<file path="config.mk">
export PLATFORM = asap7
export DESIGN_NAME = avalon_mm_reader
export DESIGN_NICKNAME = d
export VERILOG_FILES = /design/src/rtl/avalon_mm_reader.sv
export SDC_FILE = /design/constraint.sdc
export NUM_CORES = 1
export LEC_CHECK = 0
export ABC_AREA = 1
export BUFFER_PORTS_ARGS = -buffer_cell BUFx2_ASAP7_75t_R
export CORE_MARGIN = 2
export CORE_UTILIZATION = 45
export CORNER = TC
export CTS_BUF_LIST = BUFx4_ASAP7_75t_R BUFx8_ASAP7_75t_R
export DETAILED_ROUTE_END_ITERATION = 12
export SYNTH_ARGS = -nofsm -noshare
export SYNTH_HDL_FRONTEND = slang
export SYNTH_SLANG_ARGS = --single-unit
</file>
<file path="constraint.sdc">
# times in ps, capacitances in fF
create_clock -name clk -period 1250 [get_ports clk]
set_input_delay 312.5 -clock clk [delete_from_list [all_inputs] [get_ports clk]]
set_output_delay 312.5 -clock clk [all_outputs]
set_load 5 [all_outputs]
</file>
<file path="src/rtl/avalon_mm_reader.sv">
// Avalon-MM burst-less read master that streams a job of beats to a
// valid/ready sink.
//
// A job starts on a one-cycle start pulse in IDLE. The module then issues
// single-beat reads from base_addr, stepping by BEAT_W/8 bytes, until
// beat_count reads have been accepted. Responses land in a DEPTH-entry FIFO
// and are presented on m_valid/m_data. Reads are only issued while
// outstanding reads plus buffered beats stay below DEPTH, so a response
// always has a free slot.
//
// Ports:
//   clk, rst_n            clock, asynchronous active-low reset
//   start                 begin a job (honoured in IDLE only)
//   base_addr, beat_count job parameters, sampled on an accepted start
//   busy, done            READ-state flag, one-cycle completion pulse
//   m_valid, m_ready      output stream handshake
//   m_data, m_last        output beat and final-beat marker
//   avm_address, avm_read, avm_burstcount       Avalon read request
//   avm_waitrequest                             slave stall
//   avm_readdata, avm_readdatavalid             Avalon read response
module avalon_mm_reader #(
  parameter int unsigned BEAT_W = 128,
  parameter int unsigned ADDR_W = 32,
  parameter int unsigned LEN_W  = 16,
  parameter int unsigned DEPTH  = 4
) (
  input  logic              clk,
  input  logic              rst_n,
  input  logic              start,
  input  logic [ADDR_W-1:0] base_addr,
  input  logic [LEN_W-1:0]  beat_count,
  output logic              busy,
  output logic              done,
  output logic              m_valid,
  input  logic              m_ready,
  output logic [BEAT_W-1:0] m_data,
  output logic              m_last,
  output logic [ADDR_W-1:0] avm_address,
  output logic              avm_read,
  output logic [7:0]        avm_burstcount,
  input  logic              avm_waitrequest,
  input  logic [BEAT_W-1:0] avm_readdata,
  input  logic              avm_readdatavalid
);

  localparam int unsigned PTR_W = $clog2(DEPTH);
  localparam int unsigned CNT_W = PTR_W + 1;
  localparam int unsigned SUM_W = CNT_W + 1;
  localparam int unsigned BYTES = BEAT_W / 8;

  typedef enum logic [1:0] {
    S_IDLE = 2'd0,
    S_READ = 2'd1,
    S_DONE = 2'd2
  } state_t;

  state_t state;
  state_t state_next;

  // Job bookkeeping
  logic [LEN_W-1:0]  beat_len;
  logic [LEN_W-1:0]  issued;
  logic [LEN_W-1:0]  delivered;
  logic [CNT_W-1:0]  inflight;

  // Response FIFO
  logic [BEAT_W-1:0] mem [DEPTH];
  logic [PTR_W-1:0]  wr_ptr;
  logic [PTR_W-1:0]  rd_ptr;
  logic [CNT_W-1:0]  fifo_cnt;

  // Per-cycle events and next values
  logic              accept_start;
  logic              rd_accept;
  logic              push;
  logic              pop;
  logic              credit_ok;
  logic [LEN_W-1:0]  beat_len_n;
  logic [LEN_W-1:0]  issued_n;
  logic [LEN_W-1:0]  delivered_n;
  logic [CNT_W-1:0]  inflight_n;
  logic [CNT_W-1:0]  fifo_cnt_n;
  logic [CNT_W-1:0]  cnt_left;
  logic [PTR_W-1:0]  wr_ptr_n;
  logic [PTR_W-1:0]  rd_ptr_n;

  // Next values of registered outputs
  logic              busy_d;
  logic              done_d;
  logic              avm_read_d;
  logic [ADDR_W-1:0] avm_address_d;
  logic              m_valid_d;
  logic              m_last_d;
  logic [BEAT_W-1:0] m_data_d;

  assign avm_burstcount = 8'd1;

  // Handshake events and counter/pointer next values.
  // A response with nothing outstanding (stale or spurious) is dropped.
  always_comb begin
    accept_start = start && (state == S_IDLE);
    rd_accept    = avm_read && !avm_waitrequest;
    push         = avm_readdatavalid && (inflight != '0);
    pop          = m_valid && m_ready;

    beat_len_n   = accept_start ? beat_count : beat_len;
    issued_n     = accept_start ? '0 : issued + LEN_W'(rd_accept);
    delivered_n  = accept_start ? '0 : delivered + LEN_W'(pop);
    inflight_n   = accept_start ? '0
                                : inflight + CNT_W'(rd_accept) - CNT_W'(push);

    fifo_cnt_n   = fifo_cnt + CNT_W'(push) - CNT_W'(pop);
    cnt_left     = fifo_cnt - CNT_W'(pop);
    wr_ptr_n     = wr_ptr + PTR_W'(push);
    rd_ptr_n     = rd_ptr + PTR_W'(pop);

    credit_ok    = (SUM_W'(inflight_n) + SUM_W'(fifo_cnt_n)) < SUM_W'(DEPTH);
  end

  // State register
  always_ff @(posedge clk or negedge rst_n) begin
    if (!rst_n) begin
      state <= S_IDLE;
    end else begin
      state <= state_next;
    end
  end

  // Next-state logic; READ ends on the cycle the final beat pops
  always_comb begin
    state_next = state;
    case (state)
      S_IDLE: begin
        if (start) begin
          state_next = (beat_count == '0) ? S_DONE : S_READ;
        end
      end
      S_READ: begin
        if (delivered_n == beat_len) begin
          state_next = S_DONE;
        end
      end
      S_DONE:  state_next = S_IDLE;
      default: state_next = S_IDLE;
    endcase
  end

  // Output logic: next values for the registered outputs
  always_comb begin
    busy_d        = (state_next == S_READ);
    done_d        = (state_next == S_DONE);

    // A stalled request is held unchanged; otherwise issue while reads
    // remain and a buffer slot is guaranteed for the response.
    avm_read_d    = 1'b0;
    if (state_next == S_READ) begin
      avm_read_d = (avm_read && avm_waitrequest) ||
                   ((issued_n < beat_len_n) && credit_ok);
    end

    avm_address_d = avm_address;
    if (accept_start) begin
      avm_address_d = base_addr;
    end else if (rd_accept) begin
      avm_address_d = avm_address + ADDR_W'(BYTES);
    end

    m_valid_d     = (fifo_cnt_n != '0);
    m_last_d      = m_valid_d && (delivered_n == (beat_len_n - LEN_W'(1)));

    // Head of the FIFO after this cycle: the incoming beat if the FIFO
    // drains to empty, otherwise the entry at the advanced read pointer.
    m_data_d      = m_data;
    if (cnt_left == '0) begin
      if (push) begin
        m_data_d = avm_readdata;
      end
    end else begin
      m_data_d = mem[rd_ptr_n];
    end
  end

  // Registered outputs, counters and FIFO pointers
  always_ff @(posedge clk or negedge rst_n) begin
    if (!rst_n) begin
      busy        <= 1'b0;
      done        <= 1'b0;
      avm_read    <= 1'b0;
      avm_address <= '0;
      m_valid     <= 1'b0;
      m_last      <= 1'b0;
      m_data      <= '0;
      beat_len    <= '0;
      issued      <= '0;
      delivered   <= '0;
      inflight    <= '0;
      fifo_cnt    <= '0;
      wr_ptr      <= '0;
      rd_ptr      <= '0;
    end else begin
      busy        <= busy_d;
      done        <= done_d;
      avm_read    <= avm_read_d;
      avm_address <= avm_address_d;
      m_valid     <= m_valid_d;
      m_last      <= m_last_d;
      m_data      <= m_data_d;
      beat_len    <= beat_len_n;
      issued      <= issued_n;
      delivered   <= delivered_n;
      inflight    <= inflight_n;
      fifo_cnt    <= fifo_cnt_n;
      wr_ptr      <= wr_ptr_n;
      rd_ptr      <= rd_ptr_n;
    end
  end

  // FIFO storage; contents are qualified by fifo_cnt so no reset needed
  always_ff @(posedge clk) begin
    if (push) begin
      mem[wr_ptr] <= avm_readdata;
    end
  end

endmodule
</file>
==> run summary, run 1 <==
Req. time, crit path -> 1338 ps
fmax -> 1300 MHz
Netlist cell types -> 40
synthesized flop and latch total -> 735
Mapped Cells -> 4429
cell depth of the worst hold path -> 1
Slew Limit Fails -> 62
clk buf depth -> 3
First DRT Iteration DRCs -> 684
fin area -> 596 sq um
endpoint class of the critical path -> register
routability congestion estimate -> 0.546
Clk Latency, worst-skew pair -> 96 ps
critical path class -> primary input to register
failing checks -> slew limit
endpoints failing setup -> 0
Wirelength per Cell -> 2.38 um
Hold WS -> 65.0 ps
fin crit period -> 767 ps
Clock Sinks -> 735
placed insts -> 5073
critical path arrival -> 855 ps
share of post-route cells with drive strength above 1 -> 26.9%
DP HPWL -> 7630 um
Synth area leaders -> DFFHQNx1 (28%), DFFASRHQNx1 (16%), OA21x2 (12%), NOR2x1 (9.9%), AO21x1 (7.9%)
Leak -> 460 nW
Hold Vio Cnt, Final -> 0
CTS Hold Bufs -> 0
Worst Hold Path EP -> issued[12]
Hold WC Path Type -> register to register
die span in y -> 38.7 um
yosys warns -> 1
Mapped Area -> 543 sq um
Initial Utilization -> 45.3%
placed inst area -> 570 sq um
Port Buffers -> 346
die width -> 38.7 um
worst r2r path cells -> 10
Root Buffer -> BUFx8
flop2flop setup slack -> 660 ps
slew margin rel. -> -9.05%
worst-path fanout max -> 96
syn avg cell area -> 0.123 sq um
I/O pin count -> 355
largest net degree at the start of global routing -> 137
Max IR drop VDD -> 2.58 mV
first-pass iteration count of the detailed router -> 4
share of the synthesized area in the top cell type -> 27.5%
drt total wl -> 12500 um
RSZ-0062 raised after global routing -> false
Hold Startpoint -> issued[12]
clk_skew -> 6.98 ps
outcome -> finished, violations left
ANT cells -> 0
first-pass GRT wire length -> 18800 um
Die ar. -> 1500 sq um
Syn-to-layout area delta -> 9.75%
total power -> 4.26 mW
H-tree Lvls -> 3
DRC errors left -> 0
area leader, netlist -> DFFHQNx1
max_cap viols -> 0
postcts setup bufs -> 0
Total GRT Usage -> 9.80%
Row Count -> 128
Power Dens Cells -> 7150 nW/um^2
worst r2r src -> m_valid
clock slew at reported path FFs -> 15 ps
Period Utilization, post-route -> 61.4%
Critical R2R Capture -> m_data[2]
core box area -> 1200 sq um
Post-Layout Cell Count -> 5242
register area share after synthesis -> 43.1%
CP startpoint kind -> primary input
vias in the first global route -> 33.6k
Remaining Overflow, GRT -> 0
TritonCTS buffer count -> 91
TNS Setup -> 0 ps
Layout Nets -> 5029
post-cts resize count -> 0
Worst-Margin Slew -> 349 ps
CTS tree -> done
Via density -> 7.13
via count -> 37.4k
ANT nets after route -> 0
[per-layer routing]
layer	track usage, %	wire (um)	vias up	share of wire (%)
M3	19.3	5800	1665	47
M5	2.82	527	2	4.2
M6	0	0	0	0
M1	-	-	14620	-
M2	23.3	5090	20735	41
M7	0	0	-	0
M4	2.44	1040	363	8.4
[cell usage in the layout, fill, tap and decap left out, types with 9 or more instances in the layout]
| cell | n |
|---|---|
| AND2x2 | 23 |
| AND3x1 | 166 |
| AO21x1 | 493 |
| AO221x1 | 9 |
| AO22x1 | 13 |
| AOI21x1 | 87 |
| BUFx2 | 345 |
| BUFx3 | 23 |
| BUFx4 | 45 |
| BUFx6f | 9 |
| BUFx8 | 114 |
| DFFASRHQNx1 | 223 |
| DFFHQNx1 | 512 |
| INVx1 | 780 |
| INVx2 | 14 |
| NAND2x1 | 205 |
| NAND3x1 | 18 |
| NOR2x1 | 612 |
| OA21x2 | 656 |
| OAI21x1 | 81 |
| OR2x2 | 10 |
| OR3x1 | 142 |
| TIEHIx1 | 224 |
| XOR2x2 | 44 |
[cells by family after synthesis]
| group | Yosys count | synth area share [%] |
|---|---|---|
| buf+inv | 1081 | 10.4 |
| fa+ha+maj | 5 | 0.148 |
| xor+xnor | 47 | 1.39 |
| simple gates | 1212 | 20.3 |
| flops | 735 | 43.1 |
| other cells | 2 | 0.0161 |
| compound gates | 1347 | 24.7 |
[registers in the layout, indices dropped and copies added, names as in the netlist]
| signal | flops |
|---|---|
| done | 1 |
| mem | 512 |
| state | 1 |
| beat_len | 16 |
| rd_ptr | 2 |
| avm_address | 32 |
| fifo_cnt | 3 |
| m_data | 128 |
| avm_read | 1 |
| issued | 16 |
| wr_ptr | 2 |
| delivered | 16 |
| m_valid | 1 |
| m_last | 1 |
| inflight | 3 |
[critical path, stage by stage]
cell and delay [ps]:
BUFx2 20, INVx1 12, NOR2x1 37, NOR2x1 22
NOR2x1 14, BUFx3 58, INVx4 60, BUFx10 75
OA21x2 59, OA21x2 19, OA21x2 24, OR3x1 28
[stage by stage]
stage / utilization [%] / worst slack (ps)
finish: 49.7 / 483
CTS: 49.7 / 531
global route: 49.7 / 465
detailed placement: 47.6 / 425
global placement: 47.6 / 393
floorplan: - / 603
[where the power goes]
part	leakage, nW	internal (mW)	total [mW]	switching (mW)
logic	273	1.06	2.19	1.13
registers	155	1.27	1.44	0.169
clock network	33.3	0.372	0.630	0.258
total	460	2.70	4.26	1.55
[cell type report]
type,count,area (sq um)
clock inverters,10,0.714
clock buffers,159,24.5
well taps,321,9.36
multi-input cells,2611,253
flip-flops and latches,735,234
fillers,6596,603
inverters,793,35.0
repair buffers,382,29.5
tie cells,231,10.1
[worst max path at each step]
stage	start	to	slack (ps)	cells after the start
6_report	m_ready	m_data[2]	483	12
2_1_floorplan	m_ready	m_last	603	16
5_1_grt	m_ready	m_data[2]	465	12
3_5_place_dp	m_ready	m_data[105]	425	9
3_3_place_gp	m_ready	m_data[2]	393	12
4_1_cts	m_ready	m_data[122]	531	9
[synthesized netlist by cell type (all sizes together)]
cell and number:
DFFHQN 512, OR2 10, AND4 5, OAI21 81, AOI22 6, AND3 166, MAJ 3, OR3 142
AO21 493, DFFASRHQN 223, AO221 9, XOR2 44, TIELO 1, FA 2, INV 793, BUF 288
NOR2 617, AO22 13, OAI22 1, NAND2 212, AND5 2, XNOR2 3, NOR3 10, OR4 3
TIEHI 1, AOI211 1, OA21 656, AND2 23, AOI21 87, NAND3 22
Note: power is estimated with default switching activity, not from simulation.
==> run 2: changes to the inputs <==
- PLACE_DENSITY: default -> 0.67
- clock period: 1250 -> 680 ps (I/O delays scaled with it)
==> run summary, run 2 (synthesized netlist as in run 1, its figures left out) <==
outcome -> finished, violations left
failing checks -> slew limit
Int Pwr -> 5.00 mW
Max IR drop VDD -> 7.01 mV
largest net degree at the start of global routing -> 258
die span in y -> 38.7 um
Leak -> 470 nW
clk buf depth -> 3
Worst-Margin Slew -> 512 ps
Hold Vio Cnt, Final -> 0
ANT cells -> 0
critical path arrival -> 657 ps
endpoints failing setup -> 0
most frequent cells in the layout -> INVx1 (780), OA21x2 (656), NOR2x1 (612)
most common cell after layout, fill and taps aside -> INVx1
Clock Sinks -> 735
Clk network pwr share -> 14.9%
biggest regs -> mem (512), m_data (128), avm_address (32)
flop2flop setup slack -> 146 ps
endpoint class of the critical path -> register
first-pass GRT wire length -> 18600 um
fin crit period -> 570 ps
Die ar. -> 1500 sq um
CP startpoint kind -> primary input
Power Dens Cells -> 13100 nW/um^2
Initial Utilization -> 45.3%
TNS Setup -> 0 ps
share of post-route cells with drive strength above 1 -> 27.4%
Layout Nets -> 5063
worst-path fanout max -> 257
placed inst area -> 575 sq um
core box area -> 1200 sq um
RSZ-0062 raised after global routing -> false
Net Sw Frac -> 36.4%
Hold WC Path Type -> register to register
Reg power frac -> 33.6%
drt total wl -> 12100 um
Req. time, crit path -> 767 ps
Row Count -> 128
H-tree Lvls -> 3
first-pass iteration count of the detailed router -> 4
die width -> 38.7 um
CTS Hold Bufs -> 0
slew margin rel. -> -60.1%
Root Buffer -> BUFx8
Comb power frac -> 51.5%
DRC errors left -> 0
routability congestion estimate -> 0.565
max reg flops -> 512
First DRT Iteration DRCs -> 722
DP HPWL -> 7930 um
Slew Limit Fails -> 116
total power -> 7.86 mW
largest reg by FF count -> mem
vias in the first global route -> 34.2k
Via density -> 7.10
Total GRT Usage -> 9.58%
ANT nets after route -> 0
max_cap viols -> 0
Port Buffers -> 346
TritonCTS buffer count -> 90
via count -> 37.5k
fmax -> 1760 MHz
clk_skew -> 7.37 ps
Period Utilization, post-route -> 83.8%
postcts setup bufs -> 0
I/O pin count -> 355
clock slew at reported path FFs -> 15 ps
Wirelength per Cell -> 2.30 um
post-cts resize count -> 0
CTS tree -> done
Remaining Overflow, GRT -> 0
fin area -> 600 sq um
Syn-to-layout area delta -> 10.7%
critical path class -> primary input to register
net switching power figure -> 2.86 mW
Clk Latency, worst-skew pair -> 97 ps
==> run 2: final timing paths <==
kind / start / to / cells after the start
setup / recovery: m_ready / m_data[55] / 10
hold / removal: mem[0][34] / mem[0][34] / 2
setup reg to reg: m_valid / m_data[55] / 8
hold reg to reg: mem[0][34] / mem[0][34] / 2
max in group asynchronous: rst_n / m_data[28] / 2
min in group asynchronous: rst_n / issued[14] / 1
==> run 2: metal layers <==
layer  part of all wire [%]  up-vias  wire (um)  global-route usage [%]
M7                        0        -          0                       0
M6                        0        0          0                       0
M5                      4.3        2        523                    2.78
M4                      9.3      364       1130                    2.66
M3                       47     1772       5720                    19.2
M2                       39    20638       4750                    22.1
M1                        -    14688          -                       -
==> run 2: critical path: stages <==
cell	delay (ps)
BUFx2	21
INVx1	12
NOR2x1	33
NOR2x1	20
NOR2x1	29
BUFx24	50
OA21x2	88
OA21x2	22
OA21x2	23
OR3x1	26
==> run 2: area by class of cell <==
type | count | area (sq um)
inverters | 793 | 35.0
clock buffers | 155 | 24.9
well taps | 321 | 9.36
repair buffers | 417 | 33.8
fillers | 6421 | 598
flip-flops and latches | 735 | 234
multi-input cells | 2611 | 253
tie cells | 231 | 10.1
clock inverters | 14 | 0.977
==> run 2: power by group through the flow <==
stage	Sequential [mW]	Clock, mW	Combinational (mW)
4_1_cts	2.64	1.18	4.06
6_report	2.64	1.17	4.05
5_1_grt	2.67	1.23	4.25
3_5_place_dp	2.68	0	4.04
3_3_place_gp	2.68	0	4.02
2_1_floorplan	2.64	0	3.55
==> run 2: stage by stage <==
stage	setup WS (ps)	util, %	hold WS, ps	std cells
floorplan	175	-	62.3	4658
global placement	85.9	48.0	65.1	5108
detailed placement	77.0	48.0	65.1	5108
CTS	171	50.1	65.8	5277
global route	147	50.1	66.6	5277
finish	110	50.1	65.5	5277
==> run 3: changes to the inputs <==
- ABC_AREA: 1 -> 0
- PLACE_DENSITY: 0.67 -> default
- clock period: 680 -> 540 ps (I/O delays scaled with it)
==> run summary, run 3 <==
Net Sw Frac -> 34.8%
total power -> 9.90 mW
net switching power figure -> 3.44 mW
Die ar. -> 1440 sq um
Leak -> 445 nW
Syn-to-layout area delta -> 10.9%
Post-Layout Cell Count -> 4760
Clk Latency, worst-skew pair -> 97 ps
CP startpoint kind -> register
flop2flop setup slack -> 39 ps
Mapped Area -> 519 sq um
Hold Vio Cnt, Final -> 0
DP HPWL -> 7220 um
Final Core Density -> 50.3%
post-cts resize count -> 0
worst r2r src -> inflight[1]
count leader, synth -> AO21x1
area of the multi-input gates -> 252 sq um
clk_skew -> 7.79 ps
top cells by count, synth -> AO21x1 (701), NOR2x1 (666), DFFHQNx1 (512)
largest net degree at the start of global routing -> 141
Period Utilization, post-route -> 92.8%
RSZ-0062 raised after global routing -> false
worst setup path endpoint -> mem[0][26]
core box area -> 1140 sq um
syn avg cell area -> 0.132 sq um
Root Buffer -> BUFx8
DRC errors left -> 0
fin crit period -> 501 ps
Async SR Flop Fraction -> 30.3%
Clk network pwr share -> 14.6%
max reg flops -> 512
Initial Utilization -> 45.4%
worst r2r path cells -> 7
biggest regs -> mem (512), m_data (128), avm_address (32)
ANT nets after route -> 0
Reg power frac -> 35.5%
Slew Limit Fails -> 42
slew margin rel. -> -21.1%
fin area -> 575 sq um
outcome -> finished, violations left
CTS Hold Bufs -> 0
share of post-route cells with drive strength above 1 -> 32.2%
Int Pwr -> 6.46 mW
Critical R2R Capture -> mem[0][26]
M4 WL -> 1040 um
Comb power frac -> 49.9%
TritonCTS buffer count -> 90
Port Buffers -> 346
endpoints failing setup -> 0
DRT M2 WL -> 4990 um
first-pass iteration count of the detailed router -> 4
critical path class -> register to register
Clock Sinks -> 735
yosys warns -> 1
M3 routed WL -> 5220 um
Layout Nets -> 4555
first-pass GRT wire length -> 17600 um
placed insts -> 4592
CTS tree -> done
vias in the first global route -> 31.2k
Reg area -> 234 sq um
max_cap viols -> 0
TNS Setup -> 0 ps
clock slew at reported path FFs -> 16 ps
fmax -> 2000 MHz
routability congestion estimate -> 0.544
Row Count -> 125
ANT cells -> 0
Wirelength per Cell -> 2.45 um
endpoint class of the critical path -> register
CP Launch Point -> inflight[1]
failing checks -> slew limit
largest reg by FF count -> mem
Netlist cell types -> 41
share of the synthesized area in the top cell type -> 28.8%
area leader, netlist -> DFFHQNx1
Synth area leaders -> DFFHQNx1 (29%), DFFASRHQNx1 (16%), AO21x1 (12%), NOR2x1 (11%), AND2x2 (7.1%)
Mapped Cells -> 3939
die span in y -> 37.9 um
postcts setup bufs -> 0
Most used DFF post-synth -> DFFHQNx1
I/O pin count -> 355
most frequent cells in the layout -> AO21x1 (701), NOR2x1 (666), DFFHQNx1 (512)
Worst-Margin Slew -> 388 ps
register area share after synthesis -> 45.1%
via count -> 34.9k
Remaining Overflow, GRT -> 0
drt total wl -> 11700 um
placed inst area -> 550 sq um
Via density -> 7.33
die width -> 37.9 um
critical path arrival -> 589 ps
First DRT Iteration DRCs -> 842
Hold WC Path Type -> primary input to async pin
Req. time, crit path -> 627 ps
Total GRT Usage -> 9.46%
most common cell after layout, fill and taps aside -> AO21x1
H-tree Lvls -> 3
fillers -> 6122
worst-path fanout max -> 120
Power Dens Cells -> 17200 nW/um^2
Max IR drop VDD -> 6.57 mV
synthesized flop and latch total -> 735
clk buf depth -> 3
==> run 3: changes by cell type in the layout (fill, tap and decap cells not counted), moves of 64 or more <==
| cell | before | now |
|---|---|---|
| OAI21x1 | 81 | 17 |
| AND2x2 | 23 | 419 |
| INVx1 | 780 | 213 |
| OA21x2 | 656 | 22 |
| OA211x2 | 0 | 272 |
| AOI21x1 | 87 | 11 |
| AND3x1 | 166 | 37 |
| AO21x1 | 493 | 701 |
==> run 3: metal layers <==
| metal | share of wire, % | global-route usage, % |
|---|---|---|
| M7 | 0 | 0 |
| M6 | 0 | 0 |
| M5 | 3.5 | 2.42 |
| M4 | 8.9 | 2.73 |
| M3 | 45 | 17.8 |
| M2 | 43 | 23.5 |
==> run 3: through the flow <==
stage / worst slack, ps / hold slack [ps]
after floorplan: 37.3 / 61.7
after CTS: 63.7 / 34.4
after global placement: 13.7 / 65.7
after detailed placement: 13.8 / 66.3
after global routing: 51.7 / 28.1
final: 38.8 / 36.0
==> run 3: worst max-delay path, cell delays in order, from the launching register on <==
cell and delay [ps]:
DFFASRHQNx1 66, AND2x2 32, AOI21x1 33, BUFx10 60
AND3x1 50, BUFx24 40, NOR2x1 39, AO21x1 30
==> run 3: cell families (layout without fill, tap and decap cells) <==
| group | after synthesis | in the layout | share of synthesized area, % |
|---|---|---|---|
| AND/OR/NAND/NOR | 1548 | 1548 | 26.5 |
| flip-flops | 735 | 735 | 45.1 |
| other | 2 | 231 | 0.0169 |
| AO/OA/AOI/OAI | 1042 | 1042 | 19.6 |
| buffers and inverters | 529 | 808 | 6.23 |
| XOR/XNOR | 77 | 77 | 2.39 |
| adder cells (fa/ha/maj) | 6 | 6 | 0.180 |
==> run 3: worst min-delay path by stage <==
stage	slack [ps]	depth (start not counted)	to	start
after floorplan	62	1	delivered[11]	delivered[11]
after global placement	66	1	delivered[11]	delivered[11]
after detailed placement	66	1	delivered[11]	delivered[11]
after CTS	34	1	m_data[90]	rst_n
after global routing	28	1	m_data[90]	rst_n
final	36	1	m_data[90]	rst_n
==> run 3: area by class of cell <==
| cell class | instances | area share, % |
|---|---|---|
| multi-input cells | 2673 | 43.9 |
| flip-flops and latches | 735 | 40.6 |
| repair buffers | 425 | 6.14 |
| clock buffers | 158 | 4.22 |
| tie cells | 231 | 1.76 |
| inverters | 215 | 1.65 |
| well taps | 313 | 1.59 |
| clock inverters | 10 | 0.129 |
==> run 3: power by group through the flow <==
stage	Combinational [mW]	Clock [mW]	Sequential, mW
2_1_floorplan	4.35	0	3.50
3_3_place_gp	4.94	0	3.57
3_5_place_dp	4.96	0	3.56
4_1_cts	4.98	1.46	3.52
5_1_grt	5.20	1.52	3.57
6_report	4.94	1.44	3.52
